===== config.mk =====
export PLATFORM = ihp-sg13g2
export DESIGN_NAME = seg7_scan_driver
export DESIGN_NICKNAME = d
export VERILOG_FILES = /design/src/rtl/seg7_pkg.sv /design/src/rtl/seg7_hex_decode.sv /design/src/rtl/seg7_scan_driver.sv
export SDC_FILE = /design/constraint.sdc
export NUM_CORES = 1
export LEC_CHECK = 0
export ABC_AREA = 0
export BUFFER_PORTS_ARGS = -buffer_cell sg13g2_buf_2
export CAP_MARGIN = 20
export CORE_MARGIN = 20
export CORE_UTILIZATION = 59
export DETAILED_ROUTE_END_ITERATION = 10
export HOLD_SLACK_MARGIN = 0.1
export MAX_ROUTING_LAYER = Metal4
export PLACE_DENSITY = 0.82
export SLEW_MARGIN = 20
export SYNTH_ARGS = -nofsm -noshare
export SYNTH_HDL_FRONTEND = slang
export SYNTH_SLANG_ARGS = --single-unit

===== constraint.sdc =====
create_clock -name clk -period 1.75 [get_ports clk]
set_clock_uncertainty 0.2 [all_clocks]
set_input_delay 0.175 -clock clk [delete_from_list [all_inputs] [get_ports clk]]
set_output_delay 0.175 -clock clk [all_outputs]
set_load 0.05 [all_outputs]

===== src/rtl/seg7_pkg.sv =====
// Shared 7-segment glyph set {a,b,c,d,e,f,g,dp} (bit 7 = a, logical 1 = lit)
// and the nibble-to-glyph lookup used by scanned and static displays.
package seg7_pkg;

    localparam logic [7:0] SEG_0     = 8'hFC;
    localparam logic [7:0] SEG_1     = 8'h60;
    localparam logic [7:0] SEG_2     = 8'hDA;
    localparam logic [7:0] SEG_3     = 8'hF2;
    localparam logic [7:0] SEG_4     = 8'h66;
    localparam logic [7:0] SEG_5     = 8'hB6;
    localparam logic [7:0] SEG_6     = 8'hBE;
    localparam logic [7:0] SEG_7     = 8'hE0;
    localparam logic [7:0] SEG_8     = 8'hFE;
    localparam logic [7:0] SEG_9     = 8'hF6;
    localparam logic [7:0] SEG_A     = 8'hEE;
    localparam logic [7:0] SEG_B     = 8'h3E;
    localparam logic [7:0] SEG_C     = 8'h9C;
    localparam logic [7:0] SEG_D     = 8'h7A;
    localparam logic [7:0] SEG_E     = 8'h9E;
    localparam logic [7:0] SEG_F     = 8'h8E;
    localparam logic [7:0] SEG_BLANK = 8'h00;

    localparam int unsigned SEG_DP_BIT = 0;

    function automatic logic [7:0] hex_to_seg(input logic [3:0] nibble);
        logic [7:0] glyph;
        case (nibble)
            4'h0: glyph = SEG_0;
            4'h1: glyph = SEG_1;
            4'h2: glyph = SEG_2;
            4'h3: glyph = SEG_3;
            4'h4: glyph = SEG_4;
            4'h5: glyph = SEG_5;
            4'h6: glyph = SEG_6;
            4'h7: glyph = SEG_7;
            4'h8: glyph = SEG_8;
            4'h9: glyph = SEG_9;
            4'hA: glyph = SEG_A;
            4'hB: glyph = SEG_B;
            4'hC: glyph = SEG_C;
            4'hD: glyph = SEG_D;
            4'hE: glyph = SEG_E;
            4'hF: glyph = SEG_F;
        endcase
        return glyph;
    endfunction

endpackage


===== src/rtl/seg7_hex_decode.sv =====
// Combinational hex nibble to logical 7-segment glyph (dp bit always clear).
module seg7_hex_decode
    import seg7_pkg::*;
(
    input  logic [3:0] nibble,
    output logic [7:0] seg
);

    assign seg = hex_to_seg(nibble);

endmodule


===== src/rtl/seg7_scan_driver.sv =====
// Time-multiplexed N-digit hex display driver with frame-synchronous update,
// leading-zero suppression, per-digit enable and selectable pin polarity.
module seg7_scan_driver
    import seg7_pkg::*;
#(
    parameter int unsigned NUM_DIGITS = 8,
    parameter int unsigned PRESCALE   = 1000,
    parameter bit          ACTIVE_LOW = 1'b0
) (
    input  logic                    clk,
    input  logic                    rst,
    input  logic [4*NUM_DIGITS-1:0] value,
    input  logic [NUM_DIGITS-1:0]   dp_in,
    input  logic                    load,
    input  logic [NUM_DIGITS-1:0]   digit_en,
    input  logic                    lz_blank,
    output logic [7:0]              seg,
    output logic [NUM_DIGITS-1:0]   an,
    output logic                    frame_start
);

    localparam int unsigned PW = $clog2(PRESCALE);
    localparam int unsigned IW = (NUM_DIGITS > 1) ? $clog2(NUM_DIGITS) : 1;
    localparam int unsigned VW = 4 * NUM_DIGITS;
    localparam logic [PW-1:0] PC_LAST  = PW'(PRESCALE - 1);
    localparam logic [IW-1:0] IDX_LAST = IW'(NUM_DIGITS - 1);

    logic [PW-1:0]         pc;
    logic [IW-1:0]         idx;
    logic [VW-1:0]         pend_val;
    logic [NUM_DIGITS-1:0] pend_dp;
    logic                  pend_valid;
    logic [VW-1:0]         shadow_val;
    logic [NUM_DIGITS-1:0] shadow_dp;

    logic [7:0]            seg_q;
    logic [NUM_DIGITS-1:0] an_q;
    logic                  fs_q;

    logic                  pc_last;
    logic                  boundary;
    logic [3:0]            cur_nib;
    logic                  cur_dp;
    logic                  cur_en;
    logic                  upper_zero;
    logic [NUM_DIGITS-1:0] sel;
    logic [7:0]            glyph;
    logic [7:0]            seg_d;
    logic [NUM_DIGITS-1:0] an_d;

    assign pc_last  = (pc == PC_LAST);
    assign boundary = pc_last && (idx == IDX_LAST);

    // upper_zero: current digit and every more-significant digit are zero
    always_comb begin
        cur_nib    = '0;
        cur_dp     = 1'b0;
        cur_en     = 1'b0;
        upper_zero = 1'b1;
        sel        = '0;
        for (int unsigned k = 0; k < NUM_DIGITS; k++) begin
            if (k == 32'(idx)) begin
                cur_nib = shadow_val[4*k +: 4];
                cur_dp  = shadow_dp[k];
                cur_en  = digit_en[k];
                sel[k]  = 1'b1;
            end
            if ((k >= 32'(idx)) && (shadow_val[4*k +: 4] != 4'h0)) begin
                upper_zero = 1'b0;
            end
        end
    end

    seg7_hex_decode u_decode (
        .nibble (cur_nib),
        .seg    (glyph)
    );

    always_comb begin
        seg_d = SEG_BLANK;
        an_d  = '0;
        if (cur_en) begin
            an_d = sel;
            if (!(lz_blank && upper_zero && (idx != '0))) begin
                seg_d = glyph;
            end
            seg_d[SEG_DP_BIT] = seg_d[SEG_DP_BIT] | cur_dp;
        end
    end

    always_ff @(posedge clk) begin
        if (rst) begin
            pc         <= '0;
            idx        <= '0;
            pend_val   <= '0;
            pend_dp    <= '0;
            pend_valid <= 1'b0;
            shadow_val <= '0;
            shadow_dp  <= '0;
            seg_q      <= SEG_BLANK;
            an_q       <= '0;
            fs_q       <= 1'b0;
        end else begin
            pc <= pc_last ? '0 : pc + 1'b1;
            if (pc_last) begin
                idx <= (idx == IDX_LAST) ? '0 : idx + 1'b1;
            end

            // A load on the boundary cycle bypasses pending straight to shadow.
            if (boundary) begin
                if (load) begin
                    shadow_val <= value;
                    shadow_dp  <= dp_in;
                end else if (pend_valid) begin
                    shadow_val <= pend_val;
                    shadow_dp  <= pend_dp;
                end
                pend_valid <= 1'b0;
            end else if (load) begin
                pend_val   <= value;
                pend_dp    <= dp_in;
                pend_valid <= 1'b1;
            end

            seg_q <= seg_d;
            an_q  <= an_d;
            fs_q  <= (pc == '0) && (idx == '0);
        end
    end

    assign seg         = seg_q ^ {8{ACTIVE_LOW}};
    assign an          = an_q ^ {NUM_DIGITS{ACTIVE_LOW}};
    assign frame_start = fs_q;

endmodule


; Word level (Yosys, flattened, before mapping)
; Memory sizes are Yosys's and may differ from the RTL's.
; Index checks and enable logic that the tools add are counted.
[word_totals]
rom_bits = 112
inputBits = 52
n_memories = 1
out_inout_bits = 17
register_bits = 111
[mem_list]
columns = memory, words, width, rd, rd_clocked_by_memory_dff, wr, line
row1 = (name not given), 16, 7, 1, 0, 0, seg7_pkg.sv:27  ; case (nibble)
[classes]
n_mux = 47
n_reduce_logical = 28
eq_ne = 9
bitwise = 3
order_cmp = 7
addsub = 2
[op_table]
columns = op, n
row1 = $mux W32, 2
row2 = $mux W1, 32
row3 = $mux W4, 8
row4 = $mux W8, 4
row5 = $reduce_bool A4 Y1, 8
row6 = $eq A3 B3 Y1 const A, 4
row7 = $logic_and A1 B1 Y1, 11
row8 = $add A10 B1 Y10 const B, 1
row9 = $eq A10 B10 Y1 const B, 1
row10 = $logic_not A10 Y1, 1
row11 = $ge A3 B3 Y1 const A, 3
row12 = $eq A2 B3 Y1 const A, 2
row13 = $ge A1 B3 Y1 const A, 2
row14 = $ge A2 B3 Y1 const A, 2
row15 = $reduce_or A2 Y1, 3
row16 = $reduce_and A2 Y1, 2
row17 = $add A3 B1 Y3 const B, 1
row18 = $eq A1 B3 Y1 const A, 1
row19 = $eq A3 B3 Y1 const B, 1
row20 = $logic_not A3 Y1, 1
row21 = $mux W3, 1
row22 = $reduce_bool A3 Y1, 1
row23 = $not A1 Y1, 2
row24 = $reduce_bool A2 Y1, 1
row25 = $or A1 B1 Y1, 1

; Depth between registers and ports, before layout
; Gate-level depths: netlist (run 1).
[logic_depth]
ltp_word = 15
ltp_mapped = 10

; Hierarchy
; From an unflattened synthesis (run 1), not the netlist that was laid out.
[unflattened]
cells_unflattened = 620
area_unflattened_um2 = 11006.0
[modules_own_cells]
columns = mod, area_each_um2, seq_area_each_um2, instances, cells_each
row1 = seg7_scan_driver, 10650.5, 5437.8, 1, 586
row2 = seg7_hex_decode, 355.5, 0.0, 1, 34

; Least setup slack after synthesis (run 1)
; OpenSTA, ideal clock, no wires.
[synth_path]
path_kind = register -> register
start = reg pc[5]
end = reg shadow_val[10]
t_arrival_ns = 1.172
period_less_slack_ns = 1.505
required_ns = 1.418
setup_ns = 0.132
path_slack_ns = 0.245
stages_incl_launch_ff = 11
cell_sequence = dfrbpq_1 -> buf_8 -> nand4_1 -> nor4_2 -> nand3_1 -> buf_4 -> or2_2 -> buf_4 -> buf_8 -> nand2_1 -> a21oi_2
[synth_between]
elab_chain_cells = 3
[synth_rtl]
columns = item, line
row1 = from (decl), seg7_scan_driver.sv:28  ; logic [PW-1:0] pc;
row2 = from (signal assigned), seg7_scan_driver.sv:104  ; pc <= pc_last ? '0 : pc + 1'b1;
row3 = $eq A10 B10 Y1, seg7_scan_driver.sv:51  ; assign pc_last = (pc == PC_LAST);
row4 = $logic_and A1 B1 Y1, seg7_scan_driver.sv:52  ; assign boundary = pc_last && (idx == IDX_LAST);
row5 = $reduce_and A2 Y1 (no source line), --
row6 = to (signal assigned), seg7_scan_driver.sv:112  ; shadow_val <= value;
row7 = to (signal assigned), seg7_scan_driver.sv:115  ; shadow_val <= pend_val;
row8 = to (decl), seg7_scan_driver.sv:33  ; logic [VW-1:0] shadow_val;
; Every way passes these cells.
; A chain may end at the register's enable or synchronous reset.

; Worst setup path after layout (run 1)
[layout_path]
start = reg idx[0]
end = reg seg_q[6] (netlist: seg[6])
[layout_between]
elab_chain_cells = 14
word_cells_on_any_way = 54
[layout_rtl]
columns = item, line
row1 = from (decl), seg7_scan_driver.sv:29  ; logic [IW-1:0] idx;
row2 = from (signal assigned), seg7_scan_driver.sv:106  ; idx <= (idx == IDX_LAST) ? '0 : idx + 1'b1;
row3 = branches (longest 14 deep; another with $mem_v2 Z16 W7), --
row4 = to (signal assigned), seg7_scan_driver.sv:125  ; seg_q <= seg_d;
row5 = to (decl), seg7_scan_driver.sv:36  ; logic [7:0] seg_q;
; Parallel ways; which one is timed is not known. The select of a mux whose other input is x is not followed.

==> results by group, run 1 <==
Yosys
  • Top cells by instance count after synthesis: 135 x nand2_1, 111 x dfrbpq_1, 44 x a21oi_1
  • Seq cells post-synth: 111
  • Distinct cell type count after synthesis: 38
  • Prevailing post-synth register cell: dfrbpq_1
  • Synth warn: 1
  • Post-synth top area share: 48.5%
  • Avg Inst Size Synth: 18.5 um2
  • Synth area leader: dfrbpq_1
  • Top-count cell post-synth: nand2_1
  • Syn Inst Count: 607
  • Synth top area cells: dfrbpq_1 48%, nand2_1 8.7%, mux2_2 6.0%
  • Register area share after synthesis: 48.5%
  • Synthesized area: 11200 um2

Drt
  • Routed len/inst: 23.6 um
  • Number of routed nets with antenna violations: 0
  • First-pass iteration count of the detailed router: 4
  • WL Metal2: 11600 um
  • 1st-iter DRT viols: 300
  • Vias: 4923
  • Metal3 WL: 7830 um
  • Vias per Instance: 5.67
  • Metal4 WL: 1070 um
  • Routed WL: 20500 um
  • Drt drc: 0

Setup path
  • Crit path kind: register to register
  • CP required: 1.73 ns
  • Crit-path cells: buf_2 > and2_1 > a22oi_1 > o21ai_1 > nor2_2 > a21o_1 > a221oi_1
  • Critical path endpoint category: register
  • CP Max Fanout: 8
  • CP Launch Type: register
  • Buf/Inv on CP: 1
  • Slowest cell delay on critical path: 0.24 ns
  • Worst path top cell family by delay: compound AO/OA/AOI/OAI gates
  • Slowest CP cell: dfrbpq_2
  • CP arrival: 1.63 ns

Clock tree
  • CTS tree: done
  • Clk Latency, worst-skew pair: 0.33 ns
  • CTS sink count: 111
  • CTS Buf Count: 17
  • Root Buffer: buf_4
  • H-tree levels: 4
  • Max clock buf depth: 2
  • Worst-path clk slew: 0.04 ns

Outcome
  • Status: finished, violations left
  • Failing checks: max-fanout violations

Cells and area
  • Share of cells above drive strength 1: 28.5%
  • Fin area: 13600 um2
  • Nets: 921
  • Area of the multi-input gates: 4900 um2
  • Storage element area: 5440 um2
  • Layout area overhead: 21.4%
  • Final core area utilization: 75.0%
  • Layout filler cell count: 774
  • N_diodes: 0

Floorplan
  • Cell Rows: 35
  • Total die area: 31700 um2
  • Chip width: 178 um
  • Initial Utilization: 61.8%
  • Core Region: 18200 um2
  • IO Count: 69
  • N_taps: 0
  • Die height: 178 um

Timing
  • Final hold vios: 0
  • Final setup margin: 0.0973 ns
  • Hold_ws: 0.101 ns
  • Max-fanout violation count: 1
  • Worst-Margin Slew: 0.357 ns
  • Sum Neg Setup Slack: 0 ns
  • Max Slew Vio Count: 0
  • Crit share post-route: 94.4%
  • Max-slew headroom: 85.8%
  • Final Critical Period: 1.65 ns
  • RSZ-0062 raised after global routing: yes
  • Achievable Freq: 605 MHz
  • Final setup viols: 0

Pwr
  • Leakage power figure: 380 nW
  • Power per cell area: 378 nW/um2
  • Worst IR drop on VDD: 6.60 mV

Placed design
  • DP HPWL: 15300 um
  • RePlAce Congestion: 0.628
  • IO Port Bufs: 68
  • Worst slack, placed: -0.0468 ns
  • Placed instance area: 12400 um2

Flow run
  • Max cap viols: 0

Global route
  • GRT Total Usage: 12.4%
  • Largest net degree at the start of global routing: 17
  • Vias in the first global route: 5106
  • Global-route wire length before repair: 32900 um
  • Antenna violations before repair: 0
  • Gr ovfl total: 0

Worst hold path
  • Hold WC Path Type: register to register
-- cell families (layout without fill, tap and decap cells) --
kind of cell | count (synthesis) | count (layout) | synth area share, %
mux | 56 | 56 | 10.7
simple gates | 257 | 257 | 19.4
buf+inv | 56 | 207 | 7.89
compound gates | 114 | 114 | 11.9
other cells | 1 | 111 | 0.0647
xor+xnor | 12 | 12 | 1.55
flops | 111 | 111 | 48.5
-- metrics by stage --
| step | total power, mW | std cells |
|---|---|---|
| 2_1_floorplan | 3.78 | 717 |
| 3_3_place_gp | 3.84 | 802 |
| 4_1_cts | 5.17 | 862 |
| 5_1_grt | 5.30 | 868 |
| 6_report | 5.15 | 868 |
| 3_5_place_dp | 3.85 | 802 |
-- cells in the final DEF (no fill, tap or decap), types with 2 or more instances in the layout --
| cell | synthesis | routed |
|---|---|---|
| a21o_1 | 3 | 3 |
| a21oi_1 | 44 | 44 |
| a21oi_2 | 41 | 41 |
| a221oi_1 | 11 | 11 |
| a22oi_1 | 6 | 6 |
| and2_1 | 6 | 5 |
| and3_1 | 3 | 3 |
| buf_1 | 7 | 39 |
| buf_2 | 3 | 86 |
| buf_4 | 11 | 9 |
| buf_8 | 22 | 23 |
| dfrbpq_1 | 111 | 109 |
| dfrbpq_2 | 0 | 2 |
| dlygate4sd3_1 | 0 | 42 |
| inv_1 | 5 | 6 |
| inv_2 | 2 | 2 |
| mux2_1 | 16 | 15 |
| mux2_2 | 34 | 35 |
| mux4_1 | 6 | 6 |
| nand2_1 | 135 | 135 |
| nand2_2 | 41 | 41 |
| nand2b_1 | 5 | 5 |
| nand3_1 | 5 | 5 |
| nand4_1 | 2 | 2 |
| nor2_1 | 27 | 26 |
| nor2_2 | 1 | 2 |
| nor2b_1 | 8 | 8 |
| nor2b_2 | 2 | 2 |
| nor3_1 | 3 | 2 |
| nor4_1 | 13 | 13 |
| o21ai_1 | 9 | 9 |
| or2_1 | 3 | 3 |
| tiehi | 1 | 111 |
| xnor2_1 | 7 | 7 |
| xor2_1 | 5 | 5 |
-- flip-flops by register name, summed over array words and instances (netlist names), 3 cells and up --
signal and cells:
shadow_val 32, an 8, idx 3, pc 10
pend_val 32, shadow_dp 8, seg 8, pend_dp 8
-- timing repair --
item / in CTS / in global routing
hold buffers: 42 / 0
cloned: 0 / 0
pin swaps: 0 / 8
setup buffers: 0 / 6
gates resized for setup: 3 / 17
hold endpoints to repair: 98 / 0
setup endpoints to repair: 16 / 84
-- worst reg2reg max path, delay by kind of cell (launching register included) --
kind	cells	stage delay, ns
flops	1	0.24
buf+inv	1	0.16
compound gates	4	0.62
simple gates	2	0.29
-- power breakdown --
part	internal, mW	switching, mW
Combinational	0.182	0.185
Clock	0.691	0.574
Sequential	3.50	0.0212
-- metal layers --
layer   track usage, %  part of all wire, %
Metal5               -                    0
Metal4           0.650                  5.2
Metal3            12.1                   38
Metal2            24.7                   57
-- worst paths after layout --
| check | startpoint | end | slack [ns] | depth (start not counted) |
|---|---|---|---|---|
| hold reg to reg | pend_val[2] | pend_val[2] | 0.10 | 2 |
| hold / removal | pend_val[2] | pend_val[2] | 0.10 | 2 |
| setup / recovery | idx[0] | seg[6] | 0.1 | 7 |
| setup reg to reg | idx[0] | seg[6] | 0.1 | 7 |
-- area by class of cell --
cell class                      count  area share, %
Timing Repair Buffer              182           14.9
Inverter                            7          0.306
Tie cell                          111           5.91
Sequential cell                   111           39.9
Clock inverter                      1         0.0400
Multi-Input combinational cell    439           36.0
Clock buffer                       17           2.88
Note: power is estimated with default switching activity, not from simulation.
==> run 2, diff against run 1 <==
--- a/config.mk
+++ b/config.mk
@@ -9,11 +9,11 @@
 export BUFFER_PORTS_ARGS = -buffer_cell sg13g2_buf_2
 export CAP_MARGIN = 20
 export CORE_MARGIN = 20
-export CORE_UTILIZATION = 59
+export CORE_UTILIZATION = 47
 export DETAILED_ROUTE_END_ITERATION = 10
 export HOLD_SLACK_MARGIN = 0.1
 export MAX_ROUTING_LAYER = Metal4
-export PLACE_DENSITY = 0.82
+export PLACE_DENSITY = 0.67
 export SLEW_MARGIN = 20
 export SYNTH_ARGS = -nofsm -noshare
 export SYNTH_HDL_FRONTEND = slang
==> results by group, run 2 (same netlist as run 1, synthesis figures left out) <==
Drt
  • Metal3 WL: 8300 um (was 7830 um)
  • First-pass iteration count of the detailed router: 4 (unchanged)
  • Metal4 WL: 510 um (was 1070 um)
  • WL Metal2: 10700 um (was 11600 um)
  • Routed WL: 19500 um (was 20500 um)
  • 1st-iter DRT viols: 186 (was 300)
  • Number of routed nets with antenna violations: 0 (unchanged)
  • Routed len/inst: 22.1 um (was 23.6 um)
  • Vias: 4874 (was 4923)
  • Drt drc: 0 (unchanged)
  • Vias per Instance: 5.53 (was 5.67)

Global route
  • Antenna violations before repair: 0 (unchanged)
  • Vias in the first global route: 5106 (unchanged)
  • GRT Total Usage: 9.80% (was 12.4%)
  • Gr ovfl total: 0 (unchanged)
  • Global-route wire length before repair: 31900 um (was 32900 um)
  • Largest net degree at the start of global routing: 17 (unchanged)

Floorplan
  • Core Region: 23300 um2 (was 18200 um2)
  • Cell Rows: 40 (was 35)
  • Total die area: 37800 um2 (was 31700 um2)
  • Initial Utilization: 48.2% (was 61.8%)
  • Chip width: 195 um (was 178 um)
  • IO Count: 69 (unchanged)
  • Die height: 195 um (was 178 um)
  • N_taps: 0 (unchanged)

Timing
  • Final hold vios: 0 (unchanged)
  • Achievable Freq: 589 MHz (was 605 MHz)
  • Max-fanout violation count: 1 (unchanged)
  • Max Slew Vio Count: 0 (unchanged)
  • Crit share post-route: 97.0% (was 94.4%)
  • Final setup viols: 0 (unchanged)
  • Worst-Margin Slew: 0.288 ns (was 0.357 ns)
  • Max-slew headroom: 88.5% (was 85.8%)
  • Final Critical Period: 1.70 ns (was 1.65 ns)
  • RSZ-0062 raised after global routing: yes (unchanged)

Cells and area
  • Share of cells above drive strength 1: 27.7% (was 28.5%)
  • Final core area utilization: 60.7% (was 75.0%)
  • Most common cell after layout, fill and taps aside: nand2_1 (unchanged)
  • Top Registers: pend_val: 32 flops, shadow_val: 32 flops, pc: 10 flops (unchanged)
  • Layout area overhead: 26.0% (was 21.4%)
  • Nets: 935 (was 921)
  • N_diodes: 0 (unchanged)
  • Commonest cells after routing, fill and taps aside: 134 x nand2_1, 111 x tiehi, 110 x dfrbpq_1 (was 135 x nand2_1, 111 x tiehi, 109 x dfrbpq_1)

Clock tree
  • Clk Latency, worst-skew pair: 0.30 ns (was 0.33 ns)
  • CTS sink count: 111 (unchanged)
  • Max clock buf depth: 2 (unchanged)
  • Worst-path clk slew: 0.03 ns (was 0.04 ns)
  • Root Buffer: buf_8 (was buf_4)
  • CTS Buf Count: 17 (unchanged)
  • H-tree levels: 4 (unchanged)
  • CTS tree: done (unchanged)

Pwr
  • Total power draw: 5.96 mW (was 5.15 mW)
  • Comb pwr share: 6.3% (was 7.1%)
  • Worst IR drop on VDD: 10.6 mV (was 6.60 mV)
  • Sw Pwr: 892 uW (was 780 uW)
  • Part of the power in the clock network: 34.6% (was 24.6%)
  • Reg power frac: 59.1% (was 68.3%)
  • Cell-internal power: 5.07 mW (was 4.37 mW)
  • Leakage power figure: 671 nW (was 380 nW)
  • Power per cell area: 422 nW/um2 (was 378 nW/um2)
  • Switch share: 15.0% (was 15.1%)

Outcome
  • Status: finished, violations left (unchanged)
  • Failing checks: max-fanout violations (unchanged)

Worst hold path
  • Hold WC Path Type: register to register (unchanged)

Placed design
  • DP HPWL: 15100 um (was 15300 um)
  • RePlAce Congestion: 0.664 (was 0.628)
  • IO Port Bufs: 68 (unchanged)

Setup path
  • CP required: 1.72 ns (was 1.73 ns)
  • Critical path endpoint category: register (unchanged)
  • Crit path kind: register to register (unchanged)
  • CP Launch Type: register (unchanged)
  • CP arrival: 1.67 ns (was 1.63 ns)
  • CP Max Fanout: 8 (unchanged)

Flow run
  • Max cap viols: 0 (unchanged)
-- run 2: cell count changes in the layout (fill, tap and decap cells not counted), sizes merged --
cell / change
buf: +10
dlygate4sd3: +4
-- run 2: repair_timing --
action | CTS | global route
resized for setup | 1 | 13
hold buffers | 46 | 0
hold endpoints to repair | 96 | 0
setup buffers | 2 | 11
endpoints found under the setup margin | 5 | 83
pin swaps | 1 | 6
-- run 2: worst paths after layout --
kind               startpoint          end  slack, ns  cells after the start
setup / recovery        pc[6]   pend_dp[7]       0.05                      9
hold / removal    pend_val[8]  pend_val[8]        0.1                      2
setup reg to reg        pc[6]   pend_dp[7]       0.05                      9
hold reg to reg   pend_val[8]  pend_val[8]        0.1                      2
-- run 2: per-stage QoR --
stage	std cells	setup TNS, ns	area, um2	worst slack (ns)	hold WS (ns)
finish	882	0	14100	0.0525	0.0981
global route	882	-1.01	14100	-0.0477	0.115
CTS	871	0	14000	0.00505	0.100
detailed placement	805	-0.0707	12500	-0.0392	0.0902
global placement	805	0	12500	0.0523	0.0864
floorplan	717	0	12000	0.245	0.0727
-- run 2: power by group through the flow --
stage / registers (mW) / logic [mW] / clock network [mW]
after floorplan: 3.57 / 0.212 / 0
after global placement: 3.56 / 0.296 / 0
after detailed placement: 3.56 / 0.303 / 0
after CTS: 3.53 / 0.367 / 2.11
after global routing: 3.53 / 0.410 / 2.20
final: 3.53 / 0.375 / 2.06
-- run 2: area by class of cell --
cell class              instances  area [um2]
fillers                      1194        9160
flip-flops and latches        111        5440
multi-input cells             439        4900
repair buffers                196        2190
tie cells                     111         806
clock buffers                  17         749
inverters                       7        41.7
clock inverters                 1        5.44
-- run 2: metal layers --
layer / GRT usage, % / up-vias / share of wire [%]
Metal4: 0.0698 / 0 / 2.6
Metal2: 18.1 / 2181 / 55
Metal5: - / - / 0
Metal1: - / 2601 / -
Metal3: 10.9 / 92 / 42
-- run 2: critical path, cell delays in order, from the launching register on --
cell,delay [ns]
dfrbpq_1,0.19
nand4_1,0.16
buf_4,0.12
nor4_2,0.17
nand3_1,0.12
buf_1,0.13
nand2_2,0.15
buf_2,0.17
nand2_1,0.08
a21oi_1,0.09
==> run 3, diff against run 2 <==
--- a/config.mk
+++ b/config.mk
@@ -14,6 +14,7 @@
 export HOLD_SLACK_MARGIN = 0.1
 export MAX_ROUTING_LAYER = Metal4
 export PLACE_DENSITY = 0.67
+export SETUP_SLACK_MARGIN = 0.1
 export SLEW_MARGIN = 20
 export SYNTH_ARGS = -nofsm -noshare
 export SYNTH_HDL_FRONTEND = slang
==> results by group, run 3 (same netlist as run 1, synthesis figures left out) <==
Timing
  • Achievable Freq: 622 MHz (was 589 MHz)
  • Final hold vios: 0 (unchanged)
  • Hold_ws: 0.0972 ns (was 0.0981 ns)
  • Max-fanout violation count: 1 (unchanged)
  • Final Critical Period: 1.61 ns (was 1.70 ns)
  • Max-slew headroom: 88.5% (about the same)
  • Final setup viols: 0 (unchanged)
  • Worst-Margin Slew: 0.289 ns (was 0.288 ns)
  • Max Slew Vio Count: 0 (unchanged)
  • Crit share post-route: 91.9% (was 97.0%)
  • Final setup margin: 0.142 ns (was 0.0525 ns)
  • RSZ-0062 raised after global routing: yes (unchanged)

Cells and area
  • Share of cells above drive strength 1: 30.2% (was 27.7%)
  • Most common cell after layout, fill and taps aside: nand2_1 (unchanged)
  • Top Registers: pend_val: 32 flops, shadow_val: 32 flops, pc: 10 flops (unchanged)
  • Layout filler cell count: 1164 (was 1194)
  • Nets: 947 (was 935)
  • Final Non-Filler Cells: 894 (was 882)
  • Final core area utilization: 62.3% (was 60.7%)
  • N_diodes: 0 (unchanged)
  • Commonest cells after routing, fill and taps aside: 134 x nand2_1, 111 x tiehi, 104 x dfrbpq_1 (was 134 x nand2_1, 111 x tiehi, 110 x dfrbpq_1)
  • Layout area overhead: 29.4% (was 26.0%)

Global route
  • Global-route wire length before repair: 32300 um (was 31900 um)
  • Largest net degree at the start of global routing: 17 (unchanged)
  • Vias in the first global route: 5179 (was 5106)
  • Gr ovfl total: 0 (unchanged)
  • GRT Total Usage: 9.94% (was 9.80%)
  • Antenna violations before repair: 0 (unchanged)

Floorplan
  • Die height: 195 um (unchanged)
  • N_taps: 0 (unchanged)
  • IO Count: 69 (unchanged)
  • Chip width: 195 um (unchanged)
  • Total die area: 37800 um2 (unchanged)
  • Initial Utilization: 48.2% (unchanged)
  • Cell Rows: 40 (unchanged)
  • Core Region: 23300 um2 (unchanged)

Outcome
  • Status: finished, violations left (unchanged)
  • Failing checks: max-fanout violations (unchanged)

Clock tree
  • Root Buffer: buf_8 (unchanged)
  • Clk Latency, worst-skew pair: 0.30 ns (about the same)
  • Max clock buf depth: 2 (unchanged)
  • Worst-path clk slew: 0.03 ns (about the same)
  • CTS Buf Count: 17 (unchanged)
  • CTS tree: done (unchanged)
  • H-tree levels: 4 (unchanged)
  • CTS sink count: 111 (unchanged)

Drt
  • Routed WL: 20100 um (was 19500 um)
  • Vias per Instance: 5.49 (was 5.53)
  • Vias: 4911 (was 4874)
  • First-pass iteration count of the detailed router: 4 (unchanged)
  • Drt drc: 0 (unchanged)
  • 1st-iter DRT viols: 208 (was 186)
  • Routed len/inst: 22.5 um (was 22.1 um)
  • Number of routed nets with antenna violations: 0 (unchanged)

Setup path
  • CP Launch Type: register (unchanged)
  • Critical path endpoint category: register (unchanged)
  • Crit path kind: register to register (unchanged)
  • CP Max Fanout: 7 (was 8)
  • CP required: 1.73 ns (was 1.72 ns)
  • CP arrival: 1.58 ns (was 1.67 ns)

Placed design
  • Worst slack, placed: -0.0392 ns (unchanged)
  • RePlAce Congestion: 0.664 (unchanged)
  • IO Port Bufs: 68 (unchanged)
  • DP HPWL: 15100 um (unchanged)
  • Placed cell count: 805 (unchanged)

Pwr
  • Worst IR drop on VDD: 10.1 mV (was 10.6 mV)
  • Power per cell area: 412 nW/um2 (was 422 nW/um2)
  • Leakage power figure: 657 nW (was 671 nW)

Worst hold path
  • Hold WC Path Type: register to register (unchanged)

Flow run
  • Max cap viols: 0 (unchanged)
-- run 3: area by class of cell --
cell class / instances / area [um2] / share of cell area, %
Multi-Input combinational cell: 439 / 4920 / 33.9
Clock buffer: 17 / 749 / 5.16
Timing Repair Buffer: 208 / 2540 / 17.5
Inverter: 7 / 47.2 / 0.325
Tie cell: 111 / 806 / 5.55
Clock inverter: 1 / 5.44 / 0.0375
Sequential cell: 111 / 5450 / 37.5
-- run 3: stage by stage --
step	setup TNS, ns	total power [mW]	instance area [um2]
after floorplan	0	3.78	12000
after global placement	0	3.85	12500
after detailed placement	-0.0707	3.86	12500
after CTS	0	6.00	14100
after global routing	0	6.15	14500
final	0	5.98	14500
-- run 3: layer usage --
metal	part of all wire [%]	GRT usage, %	wire, um
Metal2	54	18.4	10900
Metal3	42	11.0	8430
Metal4	3.6	0.140	731
Metal5	0	-	0
-- run 3: critical path, stage by stage (launching register included) --
cell      delay (ns)
dfrbpq_2        0.18
nand4_1         0.18
nor4_2          0.21
nand3_1         0.11
buf_2           0.12
nor2_2          0.16
buf_8           0.14
buf_1           0.08
nand2_2         0.05
a21oi_2         0.06
-- run 3: path summary, 6_finish.rpt --
check / start / cells after the start / end / slack, ns
setup / recovery: pc[8] / 9 / shadow_val[3] / 0.14
hold / removal: pend_val[8] / 2 / pend_val[8] / 0.1
hold reg to reg: pend_val[8] / 2 / pend_val[8] / 0.1
setup reg to reg: pc[8] / 9 / shadow_val[3] / 0.14
-- run 3: repair_timing --
item                                    CTS  global route
pin swaps                                 9            47
resized for setup                         6            51
setup buffers                            10            15
endpoints found under the setup margin   81            84
endpoints found under the hold margin    96             0
hold buffers                             46             0
-- run 3: power by group --
part           total, mW  switching (mW)  internal, mW
registers           3.53          0.0205          3.51
clock network       2.07           0.695          1.37
logic              0.385           0.183         0.202
